The PDK used here is IHP SG13G2 with a modified .lib file: the timing, capacitance and power values were changed, while the .lef, .gds and wire RC files are unchanged. All results below are for the modified .lib, and differ from what the original PDK gives.

### src/rtl/axi4_mem_pkg.sv
// -----------------------------------------------------------------------------
// axi4_mem_pkg
// Shared types and defaults for the single-port memory arbiter.
//   - arb_state_e : arbiter FSM state (free round-robin / burst-locked)
//   - DEF_*       : default parameter values used by axi4_mem_arbiter
//   - addr_width  : word-address width for a given memory depth
// -----------------------------------------------------------------------------
package axi4_mem_pkg;

   localparam int DEF_DATA_WIDTH     = 32;
   localparam int DEF_MEMORY_DEPTH   = 1024;
   localparam int DEF_MAX_LOCK_BEATS = 16;

   typedef enum logic [0:0] {
      ARB_IDLE   = 1'b0,
      ARB_LOCKED = 1'b1
   } arb_state_e;

   // Depth 1 still needs a 1-bit address bus.
   function automatic int addr_width(input int depth);
      return (depth > 1) ? $clog2(depth) : 1;
   endfunction

endpackage

### src/rtl/axi4_mem_arbiter_rr.sv
// -----------------------------------------------------------------------------
// rr_arbiter
// Combinational round-robin picker: the first set bit of req_i, searching
// upward from ptr_i and wrapping modulo N.
//   req_i   in  N   request vector
//   ptr_i   in  IW  search start index (0..N-1)
//   grant_o out N   one-hot grant (all zero when no request)
//   idx_o   out IW  index of the granted request
//   valid_o out 1   some request was granted
// -----------------------------------------------------------------------------
module rr_arbiter #(
   parameter int N  = 2,
   parameter int IW = (N > 1) ? $clog2(N) : 1
) (
   input  logic [N-1:0]  req_i,
   input  logic [IW-1:0] ptr_i,
   output logic [N-1:0]  grant_o,
   output logic [IW-1:0] idx_o,
   output logic          valid_o
);

   always_comb begin
      // NOTE: every output gets a default before the search loop so no path
      // leaves it unassigned, which would infer a latch.
      grant_o = '0;
      idx_o   = '0;
      valid_o = 1'b0;
      for (int k = 0; k < N; k++) begin
         if (!valid_o && req_i[(int'(ptr_i) + k) % N]) begin
            valid_o                           = 1'b1;
            idx_o                             = IW'((int'(ptr_i) + k) % N);
            grant_o[(int'(ptr_i) + k) % N]    = 1'b1;
         end
      end
   end

endmodule

### src/rtl/axi4_mem_arbiter.sv
// -----------------------------------------------------------------------------
// axi4_mem_arbiter
// Shares one single-port memory (1-cycle registered read) between NUM_REQ
// word-addressed requesters. One beat is granted per cycle by round-robin;
// read data is routed back to the requester that issued the read, two
// cycles after its accept.
//
// Build option: define AXI4_MEM_ARB_LOCK_EN to honour req_lock (burst lock,
// capped at MAX_LOCK_BEATS consecutive beats). Without it req_lock is ignored
// and every beat is arbitrated afresh.
//
// Ports
//   ACLK, ARESETn          clock, asynchronous active-low reset
//   req_valid/req_ready    per-requester beat handshake
//   req_we, req_lock       per-requester write flag, keep-grant flag
//   req_addr, req_wdata    requester i at [i*MA +: MA] / [i*DATA_WIDTH +: ...]
//   rsp_valid              one-cycle read-data pulse, one bit per requester
//   rsp_rdata              shared read data, zero unless rsp_valid is set
//   mem_en/we/addr/wdata   registered memory command
//   mem_rdata              memory read data (cycle after a read command)
//   grant_id               last accepted requester
// -----------------------------------------------------------------------------
module axi4_mem_arbiter
   import axi4_mem_pkg::*;
#(
   parameter  int NUM_REQ        = 2,
   parameter  int DATA_WIDTH     = DEF_DATA_WIDTH,
   parameter  int MEMORY_DEPTH   = DEF_MEMORY_DEPTH,
   parameter  int MAX_LOCK_BEATS = DEF_MAX_LOCK_BEATS,
   localparam int MA             = addr_width(MEMORY_DEPTH),
   localparam int GW             = (NUM_REQ > 1) ? $clog2(NUM_REQ) : 1
) (
   input  logic                          ACLK,
   input  logic                          ARESETn,
   input  logic [NUM_REQ-1:0]            req_valid,
   output logic [NUM_REQ-1:0]            req_ready,
   input  logic [NUM_REQ-1:0]            req_we,
   input  logic [NUM_REQ-1:0]            req_lock,
   input  logic [NUM_REQ*MA-1:0]         req_addr,
   input  logic [NUM_REQ*DATA_WIDTH-1:0] req_wdata,
   output logic [NUM_REQ-1:0]            rsp_valid,
   output logic [DATA_WIDTH-1:0]         rsp_rdata,
   output logic                          mem_en,
   output logic                          mem_we,
   output logic [MA-1:0]                 mem_addr,
   output logic [DATA_WIDTH-1:0]         mem_wdata,
   input  logic [DATA_WIDTH-1:0]         mem_rdata,
   output logic [GW-1:0]                 grant_id
);

   localparam int CW = $clog2(MAX_LOCK_BEATS + 1);

   function automatic logic [NUM_REQ-1:0] to_onehot(input logic [GW-1:0] id);
      to_onehot     = '0;
      to_onehot[id] = 1'b1;
   endfunction

   function automatic logic [GW-1:0] ptr_after(input logic [GW-1:0] idx);
      return (int'(idx) == NUM_REQ - 1) ? '0 : GW'(int'(idx) + 1);
   endfunction

   logic [NUM_REQ-1:0]    eligible;
   logic [NUM_REQ-1:0]    gnt_oh;
   logic [GW-1:0]         gnt_idx;
   logic                  gnt_any;
   logic [GW-1:0]         rr_ptr_q, rr_ptr_d;

   logic                  mem_en_q, mem_we_q;
   logic [MA-1:0]         mem_addr_q;
   logic [DATA_WIDTH-1:0] mem_wdata_q;
   logic [GW-1:0]         grant_id_q;

   // Read-owner pipeline: stage 0 lines up with the memory command, stage 1
   // with the memory read data.
   logic                  rd_v0_q, rd_v1_q;
   logic [GW-1:0]         rd_id0_q, rd_id1_q;

   rr_arbiter #(.N(NUM_REQ), .IW(GW)) u_rr (
      .req_i   (eligible),
      .ptr_i   (rr_ptr_q),
      .grant_o (gnt_oh),
      .idx_o   (gnt_idx),
      .valid_o (gnt_any)
   );

   // Ready goes only to a valid winner, so a grant is always an accept.
   assign req_ready = gnt_oh;

`ifdef AXI4_MEM_ARB_LOCK_EN
   arb_state_e    state_q, state_d;
   logic [GW-1:0] owner_q, owner_d;
   logic [CW-1:0] lock_cnt_q, lock_cnt_d;

   // While locked only the owner may compete; an idle owner keeps the grant.
   assign eligible = (state_q == ARB_LOCKED) ? (req_valid & to_onehot(owner_q))
                                             : req_valid;

   always_comb begin
      state_d    = state_q;
      owner_d    = owner_q;
      lock_cnt_d = lock_cnt_q;
      rr_ptr_d   = rr_ptr_q;
      if (gnt_any) begin
         case (state_q)
            ARB_IDLE: begin
               // A cap of one beat means a lock can never extend the grant.
               if (req_lock[gnt_idx] && (MAX_LOCK_BEATS > 1)) begin
                  state_d    = ARB_LOCKED;
                  owner_d    = gnt_idx;
                  lock_cnt_d = CW'(1);
               end else begin
                  rr_ptr_d = ptr_after(gnt_idx);
               end
            end
            ARB_LOCKED: begin
               // Release on the beat that drops lock or that reaches the cap.
               if (!req_lock[gnt_idx] || (int'(lock_cnt_q) + 1 >= MAX_LOCK_BEATS)) begin
                  state_d    = ARB_IDLE;
                  lock_cnt_d = '0;
                  rr_ptr_d   = ptr_after(owner_q);
               end else begin
                  lock_cnt_d = lock_cnt_q + 1'b1;
               end
            end
            default: state_d = ARB_IDLE;
         endcase
      end
   end

   always_ff @(posedge ACLK or negedge ARESETn) begin
      if (!ARESETn) begin
         state_q    <= ARB_IDLE;
         owner_q    <= '0;
         lock_cnt_q <= '0;
      end else begin
         state_q    <= state_d;
         owner_q    <= owner_d;
         lock_cnt_q <= lock_cnt_d;
      end
   end
`else
   logic unused_lock;
   assign unused_lock = ^req_lock;
   assign eligible    = req_valid;

   always_comb begin
      rr_ptr_d = rr_ptr_q;
      if (gnt_any) rr_ptr_d = ptr_after(gnt_idx);
   end
`endif

   // NOTE: sequential state uses non-blocking assignments so every register
   // samples the pre-edge values, independent of statement order.
   always_ff @(posedge ACLK or negedge ARESETn) begin
      if (!ARESETn) begin
         rr_ptr_q    <= '0;
         mem_en_q    <= 1'b0;
         mem_we_q    <= 1'b0;
         mem_addr_q  <= '0;
         mem_wdata_q <= '0;
         grant_id_q  <= '0;
         // Clearing the owner pipeline drops responses still in flight.
         rd_v0_q     <= 1'b0;
         rd_v1_q     <= 1'b0;
         rd_id0_q    <= '0;
         rd_id1_q    <= '0;
      end else begin
         rr_ptr_q <= rr_ptr_d;
         mem_en_q <= gnt_any;
         mem_we_q <= gnt_any & req_we[gnt_idx];
         if (gnt_any) begin
            mem_addr_q  <= req_addr[int'(gnt_idx)*MA +: MA];
            mem_wdata_q <= req_wdata[int'(gnt_idx)*DATA_WIDTH +: DATA_WIDTH];
            grant_id_q  <= gnt_idx;
         end
         rd_v0_q  <= gnt_any & ~req_we[gnt_idx];
         rd_id0_q <= gnt_idx;
         rd_v1_q  <= rd_v0_q;
         rd_id1_q <= rd_id0_q;
      end
   end

   assign mem_en    = mem_en_q;
   assign mem_we    = mem_we_q;
   assign mem_addr  = mem_addr_q;
   assign mem_wdata = mem_wdata_q;
   assign grant_id  = grant_id_q;
   assign rsp_valid = rd_v1_q ? to_onehot(rd_id1_q) : '0;
   assign rsp_rdata = rd_v1_q ? mem_rdata : '0;

endmodule

### config.mk
export PLATFORM = ihp-sg13g2
export DESIGN_NAME = axi4_mem_arbiter
export DESIGN_NICKNAME = d
export VERILOG_FILES = /design/src/rtl/axi4_mem_pkg.sv /design/src/rtl/axi4_mem_arbiter_rr.sv /design/src/rtl/axi4_mem_arbiter.sv
export SDC_FILE = /design/constraint.sdc
export NUM_CORES = 1
export LEC_CHECK = 0
export ABC_AREA = 1
export BUFFER_PORTS_ARGS = -buffer_cell sg13g2_buf_2
export CAP_MARGIN = 30
export CORE_MARGIN = 20
export CORE_UTILIZATION = 35
export CTS_BUF_LIST = sg13g2_buf_16
export DETAILED_ROUTE_END_ITERATION = 12
export LIB_FILES = /design/modified/sg13g2_stdcell_typ_1p20V_25C.lib
export PLACE_DENSITY = 0.74
export SLEW_MARGIN = 20
export SYNTH_ARGS = -nofsm -noshare
export SYNTH_HDL_FRONTEND = slang
export SYNTH_HIERARCHICAL = 1
export SYNTH_SLANG_ARGS = --single-unit
### constraint.sdc
create_clock -name ACLK -period 0.8 [get_ports ACLK]
set_input_delay 0.04 -clock ACLK [delete_from_list [all_inputs] [get_ports ACLK]]
set_output_delay 0.04 -clock ACLK [all_outputs]
set_load 0.02 [all_outputs]
### ihp-sg13g2_excerpts/config.mk
# Excerpt of ihp-sg13g2/config.mk
# The design's config.mk overrides what is set with ?=.
export DONT_USE_CELLS += \
sg13g2_lgcp_1 \
sg13g2_sighold \
sg13g2_slgcp_1 \
sg13g2_dfrbp_2
export MIN_ROUTING_LAYER    ?= Metal2
export MAX_ROUTING_LAYER    ?= Metal5
### ihp-sg13g2_excerpts/tech.lef
# Excerpt of ihp-sg13g2/lef/sg13g2_tech.lef
LAYER Metal2
  TYPE ROUTING ;
  DIRECTION VERTICAL ;
  PITCH 0.48 ;
  WIDTH 0.20 ;
END Metal2
LAYER Metal3
  TYPE ROUTING ;
  DIRECTION HORIZONTAL ;
  PITCH 0.42 ;
  WIDTH 0.20 ;
END Metal3
LAYER Metal4
  TYPE ROUTING ;
  DIRECTION VERTICAL ;
  PITCH 0.48 ;
  WIDTH 0.20 ;
END Metal4
LAYER Metal5
  TYPE ROUTING ;
  DIRECTION HORIZONTAL ;
  PITCH 0.42 ;
  WIDTH 0.20 ;
END Metal5
# Excerpt of ihp-sg13g2/lef/sg13g2_stdcell.lef
SITE CoreSite
  CLASS CORE ;
  SIZE 0.48 BY 3.78 ;
END CoreSite
### ihp-sg13g2_excerpts/setRC.tcl
# Excerpt of ihp-sg13g2/setRC.tcl
# Resistance in kohm and capacitance in pF, per um of wire. Final timing uses extracted values instead.
set_layer_rc -layer Metal2 -resistance 2.53519E-03 -capacitance 1.69121E-04
set_layer_rc -layer Metal3 -resistance 1.54329E-03 -capacitance 1.82832E-04
set_layer_rc -layer Metal4 -resistance 6.31424E-04 -capacitance 1.66454E-04
set_layer_rc -layer Metal5 -resistance 6.84051E-04 -capacitance 8.57431E-05
set_wire_rc -signal -resistance 2.07259E-03 -capacitance 1.73072E-04
set_wire_rc -clock -resistance 2.48603E-03 -capacitance 1.44812E-04
### ihp-sg13g2_excerpts/modified/cells.lib
/* Modified .lib (not the original IHP SG13G2 values) */
/* An excerpt, not the whole library; the values are the modified ones that the flow read. Cells:
   for some kinds of gate, the type with the most instances after synthesis. It also covers part of
   the worst setup path after layout. Some of that path's arcs have their delay table, with only the
   index points near the path's slews and loads. The other tables are samples, cut to their first
   index points. Other cells, attributes and tables are omitted. */
/* /design/modified/sg13g2_stdcell_typ_1p20V_25C.lib (modified) */
library (sg13g2_stdcell_typ_1p20V_25C) {
  delay_model : table_lookup;
  capacitive_load_unit (1,pf);
  leakage_power_unit : "1pW";
  time_unit : "1ns";
  voltage_unit : "1V";
  nom_voltage : 1.2;
  power_lut_template (POWER_7x7ds1) {
    variable_1 : input_transition_time;
    variable_2 : total_output_net_capacitance;
  }
  lu_table_template (TIMING_DELAY_7x7ds1) {
    variable_1 : input_net_transition;
    variable_2 : total_output_net_capacitance;
  }
  power_lut_template (passive_POWER_7x1ds1) {
    variable_1 : input_transition_time;
  }
  cell (sg13g2_a21oi_2) {
    area : 14.5152;
    cell_leakage_power : 247.262;
    pin (Y) {
      direction : "output";
      function : "!((A1*A2)+B1)";
      max_capacitance : 0.6;
      timing () {
        related_pin : "A1";
        timing_sense : negative_unate;
        timing_type : combinational;
        cell_rise (TIMING_DELAY_7x7ds1) {
          index_1 ("0.0186, 0.0966");
          index_2 ("0.001, 0.0468, 0.078");
          values ( \
            "0.0273211, 0.114253, 0.172161", \
            "0.0430707, 0.134972, 0.193174" \
          );
        }
      }
    }
    pin (A1) {
      direction : "input";
      capacitance : 0.00430165;
      rise_capacitance : 0.004261;
      fall_capacitance : 0.00434229;
    }
    pin (A2) {
      direction : "input";
      capacitance : 0.00449941;
      rise_capacitance : 0.00456681;
      fall_capacitance : 0.00443201;
    }
    pin (B1) {
      direction : "input";
      capacitance : 0.00417368;
      rise_capacitance : 0.00427842;
      fall_capacitance : 0.00406893;
    }
  }
  cell (sg13g2_buf_1) {
    area : 7.2576;
    cell_leakage_power : 83.8409;
    pin (X) {
      direction : "output";
      function : "A";
      max_capacitance : 0.3;
    }
    pin (A) {
      direction : "input";
      capacitance : 0.00169754;
      rise_capacitance : 0.00171955;
      fall_capacitance : 0.00167554;
    }
  }
  cell (sg13g2_buf_2) {
    area : 9.072;
    pin (X) {
      direction : "output";
      function : "A";
      max_capacitance : 0.6;
      timing () {
        related_pin : "A";
        timing_sense : positive_unate;
        timing_type : combinational;
        cell_rise (TIMING_DELAY_7x7ds1) {
          index_1 ("0.0186, 0.0966, 0.174");
          index_2 ("0.001, 0.0468, 0.078");
          values ( \
            "0.0358837, 0.0807693, 0.108779", \
            "0.0598454, 0.105423, 0.133402", \
            "0.0753491, 0.121875, 0.149896" \
          );
        }
      }
    }
    pin (A) {
      direction : "input";
      capacitance : 0.00196444;
      rise_capacitance : 0.00199725;
      fall_capacitance : 0.00193164;
    }
  }
  cell (sg13g2_dfrbpq_1) {
    area : 48.9888;
    cell_leakage_power : 643.25;
    pin (Q) {
      direction : "output";
      function : "IQ";
      max_capacitance : 0.3;
      timing () {
        related_pin : "CLK";
        timing_sense : non_unate;
        timing_type : rising_edge;
        cell_fall (TIMING_DELAY_7x7ds1) {
          index_1 ("0.0186, 0.0966");
          index_2 ("0.001, 0.0234");
          values ( \
            "0.137314, 0.186115", \
            "0.170786, 0.219699" \
          );
        }
      }
    }
    pin (CLK) {
      direction : "input";
      capacitance : 0.00185569;
      rise_capacitance : 0.00198946;
      fall_capacitance : 0.00169961;
      internal_power () {
        rise_power (passive_POWER_7x1ds1) {
          index_1 ("0.0186, 0.0966, 0.174");
          values ( \
            "0.00972118, 0.00938124, 0.00940447" \
          );
        }
      }
    }
    pin (D) {
      direction : "input";
      capacitance : 0.000951145;
      rise_capacitance : 0.000944385;
      fall_capacitance : 0.000957912;
    }
    pin (RESET_B) {
      direction : "input";
      capacitance : 0.00340806;
      rise_capacitance : 0.00341472;
      fall_capacitance : 0.00340251;
    }
    ff (IQ,IQN) {
      clear : "RESET_B'";
      clocked_on : "CLK";
      next_state : "D";
    }
  }
  cell (sg13g2_inv_1) {
    area : 5.4432;
    cell_leakage_power : 103.955;
    pin (Y) {
      direction : "output";
      function : "!(A)";
      max_capacitance : 0.3;
      timing () {
        related_pin : "A";
        timing_sense : negative_unate;
        timing_type : combinational;
        cell_rise (TIMING_DELAY_7x7ds1) {
          index_1 ("0.0186, 0.0966, 0.174");
          index_2 ("0.001, 0.0234, 0.039");
          values ( \
            "0.0125445, 0.0517871, 0.0781636", \
            "0.0242984, 0.0777012, 0.105129", \
            "0.0301702, 0.0982283, 0.128855" \
          );
        }
      }
    }
    pin (A) {
      direction : "input";
      capacitance : 0.00275275;
      rise_capacitance : 0.00280243;
      fall_capacitance : 0.00270308;
    }
  }
  cell (sg13g2_nand2_2) {
    area : 10.8864;
    cell_leakage_power : 221.621;
    pin (Y) {
      direction : "output";
      function : "!(A*B)";
      max_capacitance : 0.6;
      timing () {
        related_pin : "A";
        timing_sense : negative_unate;
        timing_type : combinational;
        cell_fall (TIMING_DELAY_7x7ds1) {
          index_1 ("0.0186, 0.0966, 0.174");
          index_2 ("0.001, 0.0468");
          values ( \
            "0.0188761, 0.0873712", \
            "0.0330917, 0.115522", \
            "0.0411124, 0.139973" \
          );
        }
      }
      timing () {
        related_pin : "B";
        timing_sense : negative_unate;
        timing_type : combinational;
        cell_rise (TIMING_DELAY_7x7ds1) {
          index_1 ("0.0186, 0.0966");
          index_2 ("0.001, 0.0468");
          values ( \
            "0.0167366, 0.0614208", \
            "0.0331654, 0.0907827" \
          );
        }
      }
      internal_power () {
        related_pin : "B";
        rise_power (POWER_7x7ds1) {
          index_1 ("0.0186, 0.0966");
          index_2 ("0.001, 0.0468, 0.078");
          values ( \
            "0.00237931, 0.00258498, 0.0025497", \
            "0.00220569, 0.00241563, 0.00244144" \
          );
        }
      }
    }
    pin (A) {
      direction : "input";
      capacitance : 0.00570345;
      rise_capacitance : 0.0057979;
      fall_capacitance : 0.00560901;
    }
    pin (B) {
      direction : "input";
      capacitance : 0.00582739;
      rise_capacitance : 0.00607136;
      fall_capacitance : 0.00558343;
    }
  }
  cell (sg13g2_nor2_2) {
    area : 10.8864;
    pin (Y) {
      direction : "output";
      function : "!(A+B)";
      max_capacitance : 0.3;
      timing () {
        related_pin : "A";
        timing_sense : negative_unate;
        timing_type : combinational;
        cell_rise (TIMING_DELAY_7x7ds1) {
          index_1 ("0.0186, 0.0966");
          index_2 ("0.001, 0.0234, 0.039, 0.0648");
          values ( \
            "0.0224549, 0.0605357, 0.0863892, 0.128957", \
            "0.035755, 0.0780319, 0.104339, 0.147148" \
          );
        }
      }
    }
    pin (A) {
      direction : "input";
      capacitance : 0.00446856;
      rise_capacitance : 0.00443335;
      fall_capacitance : 0.00450376;
    }
    pin (B) {
      direction : "input";
      capacitance : 0.00431533;
      rise_capacitance : 0.00442836;
      fall_capacitance : 0.00420228;
    }
  }
  cell (sg13g2_nor2b_1) {
    area : 9.072;
    cell_leakage_power : 108.114;
    pin (Y) {
      direction : "output";
      function : "!(A+!B_N)";
      max_capacitance : 0.3;
      internal_power () {
        related_pin : "B_N";
        rise_power (POWER_7x7ds1) {
          index_1 ("0.0186, 0.0966");
          index_2 ("0.001, 0.0234, 0.039");
          values ( \
            "0.00353633, 0.00367189, 0.00366221", \
            "0.00345558, 0.0036291, 0.00370503" \
          );
        }
      }
    }
    pin (A) {
      direction : "input";
      capacitance : 0.00225108;
      rise_capacitance : 0.00230798;
      fall_capacitance : 0.00219418;
    }
    pin (B_N) {
      direction : "input";
      capacitance : 0.00174477;
      rise_capacitance : 0.00176802;
      fall_capacitance : 0.00172152;
    }
  }
  cell (sg13g2_nor2b_2) {
    area : 12.7008;
    pin (Y) {
      direction : "output";
      function : "!(A+!B_N)";
      max_capacitance : 0.6;
      timing () {
        related_pin : "A";
        timing_sense : negative_unate;
        timing_type : combinational;
        cell_fall (TIMING_DELAY_7x7ds1) {
          index_1 ("0.0186, 0.0966");
          index_2 ("0.001, 0.0468");
          values ( \
            "0.0114298, 0.0434408", \
            "0.0223984, 0.0697748" \
          );
        }
      }
    }
    pin (A) {
      direction : "input";
      capacitance : 0.00436717;
      rise_capacitance : 0.00448754;
      fall_capacitance : 0.0042468;
    }
    pin (B_N) {
      direction : "input";
      capacitance : 0.00206396;
      rise_capacitance : 0.00209827;
      fall_capacitance : 0.00202966;
    }
  }
}
The following results are with the modified .lib, not the original.
* Yosys cells after proc, flatten, opt, wreduce, memory -nomap -nowiden
Index checks and enable logic that the tools add are counted.
Cells by class: add/subtract/negate cells 2, multipliers 1, $lt $le $gt $ge 7, shift-type cells 2, multiplexer cells 22, bitwise gates (word level) 5, reduce and logical (&&, ||, !) cells 5
Operators with widths (number):
- indexed part select 64 x 7 -> 32 bit | 1
- two-way mux 32 bit | 1
- indexed part select 20 x 6 -> 10 bit | 1
- two-way mux 1 bit | 15
- < comparator 1 x 2 -> 1 bit (second input constant) | 3
- two-way mux 2 bit | 3
- logical AND 1 bit | 4
- multiplier 1 x 3 -> 4 bit (second input constant) | 1
- demux 1 bit (select 1 bit) | 3
- < comparator 2 x 3 -> 1 bit (second input constant) | 1
- adder 1 bit (second input constant) | 2
- AND 1 bit | 2
- greater-or-equal comparator 1 bit (second input constant) | 2
- greater-or-equal comparator 2 x 1 -> 1 bit (second input constant) | 1
- bitwise OR 2 bit | 1
- AND 1 bit (first input constant) | 1
- zero test 1 bit | 1
- NOT 1 bit | 1
Word-level totals: register bits 50, bits of input ports 124, output and inout port bits 81, logic and storage cells 54

* Logic depth before layout (Yosys ltp)
word-level depth 11, gate-level depth with buffers 9, mapped depth without buffers 7

* Modules after synthesis
The synthesis kept the hierarchy.
Modules (own cells, without submodules):
- axi4_mem_arbiter | times used 1, cells an instance 323, area each 5535.7 um^2, seq. area each 2449.4 um^2
- rr_arbiter | times used 1, cells an instance 7, area each 68.9 um^2, seq. area each 0.0 um^2

* Worst setup path after synthesis
No wires, ideal clock.
path type register to register, from reg rr_ptr_q, to reg mem_addr_q[9], in the netlist mem_addr[9], library setup time 101 ps, arrival time 411 ps, data required time 699 ps, setup slack 289 ps, stages on the path, launching flop included 8, path buffers 1, period minus slack after synthesis 511 ps, path through dfrbpq_1 > nor2_2 > nor2b_2 > nand2_2 > buf_8 > nor2b_2 > nor2_2 > nand2_2
On the way: longest elaborated chain between the ends 8, elaborated cells on any way between the ends 14, classes of those cells add/sub (1); mul (1); shift (1); mux (9); reduce/logical (2)
RTL lines:
- start: declaration | RTL line axi4_mem_arbiter.sv:66 | logic [GW-1:0] rr_ptr_q, rr_ptr_d;
- start signal: assignment | RTL line axi4_mem_arbiter.sv:168 | rr_ptr_q <= rr_ptr_d;
- adder 1 bit or two-way mux 1 bit (tied branches) | RTL line axi4_mem_arbiter_rr.sv:29, axi4_mem_arbiter_rr.sv:31
- two-way mux 1 bit (implied by the code) (2 in series) | RTL line axi4_mem_arbiter_rr.sv:29 | if (!valid_o && req_i[(int'(ptr_i) + k) % N]) begin
- two-way mux 1 bit (implied by the code) or zero test 1 bit (tied branches) | RTL line axi4_mem_arbiter_rr.sv:29
- logical AND 1 bit | RTL line axi4_mem_arbiter_rr.sv:29
- two-way mux 1 bit * | RTL line axi4_mem_arbiter_rr.sv:29
- net gnt_idx | RTL line axi4_mem_arbiter.sv:64 | logic [GW-1:0] gnt_idx;
- multiplier 1 x 3 -> 4 bit * | RTL line axi4_mem_arbiter.sv:172 | mem_addr_q <= req_addr[int'(gnt_idx)*MA +: MA];
- indexed part select 20 x 6 -> 10 bit * | RTL line axi4_mem_arbiter.sv:172
- end signal: assignment | RTL line axi4_mem_arbiter.sv:172
- end: declaration | RTL line axi4_mem_arbiter.sv:69 | logic [MA-1:0] mem_addr_q;
The timed path passes the listed nets; every way through them passes the cells marked *. The select of a mux whose other input is x is not followed. A chain may end at the register's enable or synchronous reset.

* Final worst setup path
from reg rr_ptr_q, to reg mem_addr_q[2], in the netlist mem_addr[2]
On the way: longest elaborated chain between the ends 8, elaborated cells on any way between the ends 14, classes of those cells add/sub (1); mul (1); shift (1); mux (9); reduce/logical (2)
RTL lines (RTL line):
- adder 1 bit or two-way mux 1 bit (tied branches) | axi4_mem_arbiter_rr.sv:29, axi4_mem_arbiter_rr.sv:31
- two-way mux 1 bit (implied by the code) (2 in series) | axi4_mem_arbiter_rr.sv:29
- two-way mux 1 bit (implied by the code) or zero test 1 bit (tied branches) | axi4_mem_arbiter_rr.sv:29
- logical AND 1 bit | axi4_mem_arbiter_rr.sv:29
- two-way mux 1 bit | axi4_mem_arbiter_rr.sv:29
- multiplier 1 x 3 -> 4 bit | axi4_mem_arbiter.sv:172
- indexed part select 20 x 6 -> 10 bit | axi4_mem_arbiter.sv:172
Parallel ways exist; a longest one is shown, timed or not. The select of a mux whose other input is x is not followed.

* The excerpt's cells in the synthesized netlist
Instances and area:
- nand2_2 | number 79, total area 860.0 um^2
- nor2b_1 | number 78, total area 707.6 um^2
- dfrbpq_1 | number 50, total area 2449.4 um^2
- nor2_2 | number 42, total area 457.2 um^2
- nor2b_2 | number 41, total area 520.7 um^2
- buf_1 | number 8, total area 58.1 um^2
- inv_1 | number 3, total area 16.3 um^2
- a21oi_2 | number 1, total area 14.5 um^2
- types not in the excerpt (9) | number 28, total area 520.7 um^2
- all cells | number 330, total area 5604.7 um^2

* Slew, load and delay along the final worst setup path
Extracted parasitics: loads include the wires, and delays are computed at the effective capacitance, not at the whole load.
Start of the path: path type register to register, clock arrival at the launching flip-flop 0.0889 ns
Arcs:
- dfrbpq_1 | pins CLK -> Q, transitions rise -> fall, wire delay to the input 0.0000 ns, input slew 0.0128 ns, fanout 3, output load 0.0154 pF, cell delay 0.1662 ns, output arrival 0.2550 ns
- nor2_2 | pins A -> Y, transitions fall -> rise, wire delay to the input 0.0001 ns, input slew 0.0492 ns, fanout 1, output load 0.0062 pF, cell delay 0.0368 ns, output arrival 0.2919 ns
- nor2b_2 | pins A -> Y, transitions rise -> fall, wire delay to the input 0.0000 ns, input slew 0.0255 ns, fanout 6, output load 0.0232 pF, cell delay 0.0285 ns, output arrival 0.3204 ns
- nor2_2 | pins A -> Y, transitions fall -> rise, wire delay to the input 0.0002 ns, input slew 0.0294 ns, fanout 6, output load 0.0268 pF, cell delay 0.0683 ns, output arrival 0.3890 ns
- buf_2 | pins A -> X, transitions rise -> rise, wire delay to the input 0.0001 ns, input slew 0.0705 ns, fanout 7, output load 0.0431 pF, cell delay 0.0931 ns, output arrival 0.4822 ns
- buf_2 | pins A -> X, transitions rise -> rise, wire delay to the input 0.0006 ns, input slew 0.0620 ns, fanout 8, output load 0.0555 pF, cell delay 0.1019 ns, output arrival 0.5847 ns
- nand2_2 | pins A -> Y, transitions rise -> fall, wire delay to the input 0.0006 ns, input slew 0.0766 ns, fanout 1, output load 0.0101 pF, cell delay 0.0450 ns, output arrival 0.6303 ns
- nand2_2 | pins B -> Y, transitions fall -> rise, wire delay to the input 0.0001 ns, input slew 0.0340 ns, fanout 1, output load 0.0012 pF, cell delay 0.0202 ns, output arrival 0.6506 ns
End of the path: arrival time 0.6506 ns, data required time 0.7890 ns, setup slack 0.1384 ns

The following results are with the modified .lib, not the original.
==> summary.md <==
| Metric | Value |
|---|---|
| FP Rows | `32` |
| WHS | `0.0621 ns` |
| Worst IR Drop VDD | `0.0128 V` |
| CP Capture Type | `flip-flop` |
| Compound-cell area share of the yosys netlist | `0.647%` |
| CTS Hold Bufs | `0` |
| Max clock buf depth | `2` |
| Post-route cell area | `7750 µm²` |
| Setup TNS | `0 ns` |
| Yosys reg bits | `50` |
| CTS root buffer | `buf_16` |
| Max-fanout violation count | `0` |
| Mapped Avg Cell Area | `17.0 µm²` |
| Post-route clock period utilization | `82.7%` |
| Final Power | `5.98 mW` |
| Crit path kind | `reg -> reg` |
| Clock power share | `24.2%` |
| Mux cell area share after synthesis | `0%` |
| Fmax | `1510 MHz` |
| Clk pin slew, worst setup/hold paths | `0.01 ns` |
| # setup viols final | `0` |
| Final Non-Filler Cells | `567` |
| Final Hold Fails | `0` |
| WL/cell | `25.3 µm` |
| Leakage | `449 nW` |
| Vias per cell | `4.57` |
| Wire length on Metal2 | `7220 µm` |
| PD cells | `772 nW/µm²` |
| Status | `completed` |
| Layout cell share with drive strength beyond 1 | `68.1%` |
| Largest net degree at the start of global routing | `9` |
| Pins Over Slew Limit | `0` |
| Max Cap Violations | `0` |
| Vias in the first global route | `2957` |
| CTS sink count | `50` |
| Register area share after synthesis | `43.7%` |
| DRT Pass-1 Iters | `4` |
| Area growth syn-to-layout | `38.2%` |
| Resized cells post-CTS | `0` |
| Core occupancy in the finished layout | `50.7%` |
| Ant diodes | `0` |
| CP max FO | `8` |
| Die height | `167 µm` |
| # fillers | `907` |
| Grt ovf | `0` |
| Die area | `27700 µm²` |
| Yosys warnings | `4` |
| Yosys cell types | `17` |
| Synth Net Count | `454` |
| DRT iter0 DRCs | `92` |
| CP arrival | `0.65 ns` |
| First-pass GRT wire length | `21300 µm` |
| # Taps | `0` |
| Netlist Area Pre-Place | `5600 µm²` |
| Post-synthesis xor/xnor area fraction | `0%` |
| WP data required | `0.79 ns` |
| Psw | `1.37 mW` |
| Residual DRC | `0` |
| Net Sw Frac | `23.0%` |
| Dpl cells | `552` |
| Setup bufs post-CTS | `0` |
| Clock skew | `0.00116 ns` |
| Int Pwr | `4.60 mW` |
| Sequential share of power | `55.6%` |
| Total Routed Length | `14300 µm` |
| Metal3 WL | `7090 µm` |
| Number of port buffers | `202` |
| Final min period | `0.662 ns` |
| Gate Count Post-Synth | `330` |
| DR WL Metal4 | `16 µm` |
| Final Net Count | `687` |
| Worst relative slew slack | `94.4%` |
| CTS buffer count | `9` |
| Initial core utilization | `36.7%` |
| GRT Util Overall | `6.81%` |
| Placed Area | `7310 µm²` |
| Unrepaired setup endpoints after global routing | `false` |
| HPWL after DPL | `12600 µm` |
| Clk Latency, worst-skew pair | `0.09 ns` |
| Largest family of logic cells by synthesized area | `simple AND/OR/NAND/NOR gates` |
| Routed Antenna Nets | `0` |
| Hold crit path type | `in -> reg` |
| Combinational Power Share | `20.2%` |
| Worst Max-Slew Pin Slew | `0.141 ns` |
| Simple-gate share of the synthesized area | `47.3%` |
| Startpoint type of the worst setup path | `flip-flop` |
| Antenna violations before repair | `0` |
| Core ar. | `15300 µm²` |
| Vias | `2591` |
| Post-Place Setup Slack | `0.122 ns` |
| Final RePlAce weighted congestion | `0.688` |
| Die width | `167 µm` |
| Main flop type after synthesis | `dfrbpq_1` |
| Worst Slack Setup Final | `0.138 ns` |
| H-tree depth | `3` |
| CTS tree | `done` |
| # IOs | `205` |
[power by group through the flow]
| stage | clock [mW] | combinational [mW] | sequential [mW] |
|---|---|---|---|
| 2_1_floorplan | 0 | 0.655 | 3.48 |
| 3_3_place_gp | 0 | 1.21 | 3.33 |
| 3_5_place_dp | 0 | 1.23 | 3.34 |
| 4_1_cts | 1.49 | 1.23 | 3.33 |
| 5_1_grt | 1.57 | 1.33 | 3.35 |
| 6_report | 1.44 | 1.21 | 3.32 |
[routing by layer]
metal	up-vias	track usage, %	part of all wire, %
Metal5	-	0	0
Metal4	0	0	0.11
Metal3	6	12.0	49
Metal2	1090	15.6	50
Metal1	1495	-	-
[Yosys cell counts (3+ instances only)]
cell type  number  area, µm²
buf_1           8       58.1
buf_16          6        272
buf_8           4       94.3
dfrbpq_1       50       2450
inv_1           3       16.3
nand2_1         6       43.5
nand2_2        79        860
nor2_1          7       50.8
nor2_2         42        457
nor2b_1        78        708
nor2b_2        41        521
[flip-flops by register name (all words and copies together) (netlist names)]
name,flops
mem_wdata,32
mem_addr,10
grant_id,1
mem_en,1
mem_we,1
rd_id0_q,1
rd_id1_q,1
rd_v0_q,1
rd_v1_q,1
rr_ptr_q,1
[path summary, 6_finish.rpt]
check	from	end	slack [ns]	cells past startpoint
max	rr_ptr_q	mem_addr[2]	0.14	7
min	req_wdata[17]	mem_wdata[17]	0.06	3
max reg2reg	rr_ptr_q	mem_addr[2]	0.14	7
min reg2reg	rd_v0_q	rd_v1_q	0.17	0
max in group asynchronous	ARESETn	mem_wdata[18]	0.43	3
min in group asynchronous	ARESETn	mem_wdata[3]	0.10	1
[cells in the final DEF, fill, tap and decap left out]
| cell type | count |
|---|---|
| nor2b_2 | 41 |
| a21o_1 | 1 |
| dfrbpq_1 | 50 |
| nor2_2 | 42 |
| nor2b_1 | 78 |
| buf_16 | 9 |
| buf_1 | 28 |
| inv_8 | 1 |
| inv_1 | 9 |
| a21oi_2 | 1 |
| nand2_1 | 6 |
| nor2_1 | 7 |
| nand2_2 | 79 |
| buf_2 | 212 |
| nor3_1 | 1 |
| inv_4 | 1 |
| a21oi_1 | 1 |
[critical path, cell delays in order (launching register included)]
cell and delay (ns):
dfrbpq_1 0.17, nor2_2 0.04, nor2b_2 0.03, nor2_2 0.07, buf_2 0.09, buf_2 0.10, nand2_2 0.05, nand2_2 0.02
[area by class of cell]
cell class                 instances  area (µm²)  area share (%)
clock buffer                       9         408            5.27
multi-input combinational        257        2690            34.7
clock inverter                     6        32.7           0.422
timing repair buffer             240        2130            27.4
sequential                        50        2450            31.6
inverter                           5        45.4           0.585
[logic make-up after synthesis]
family                 after synthesis
buffers and inverters               23
AO/OA/AOI/OAI                        3
flip-flops                          50
AND/OR/NAND/NOR                    254
Note: power is estimated with default switching activity, not from simulation.
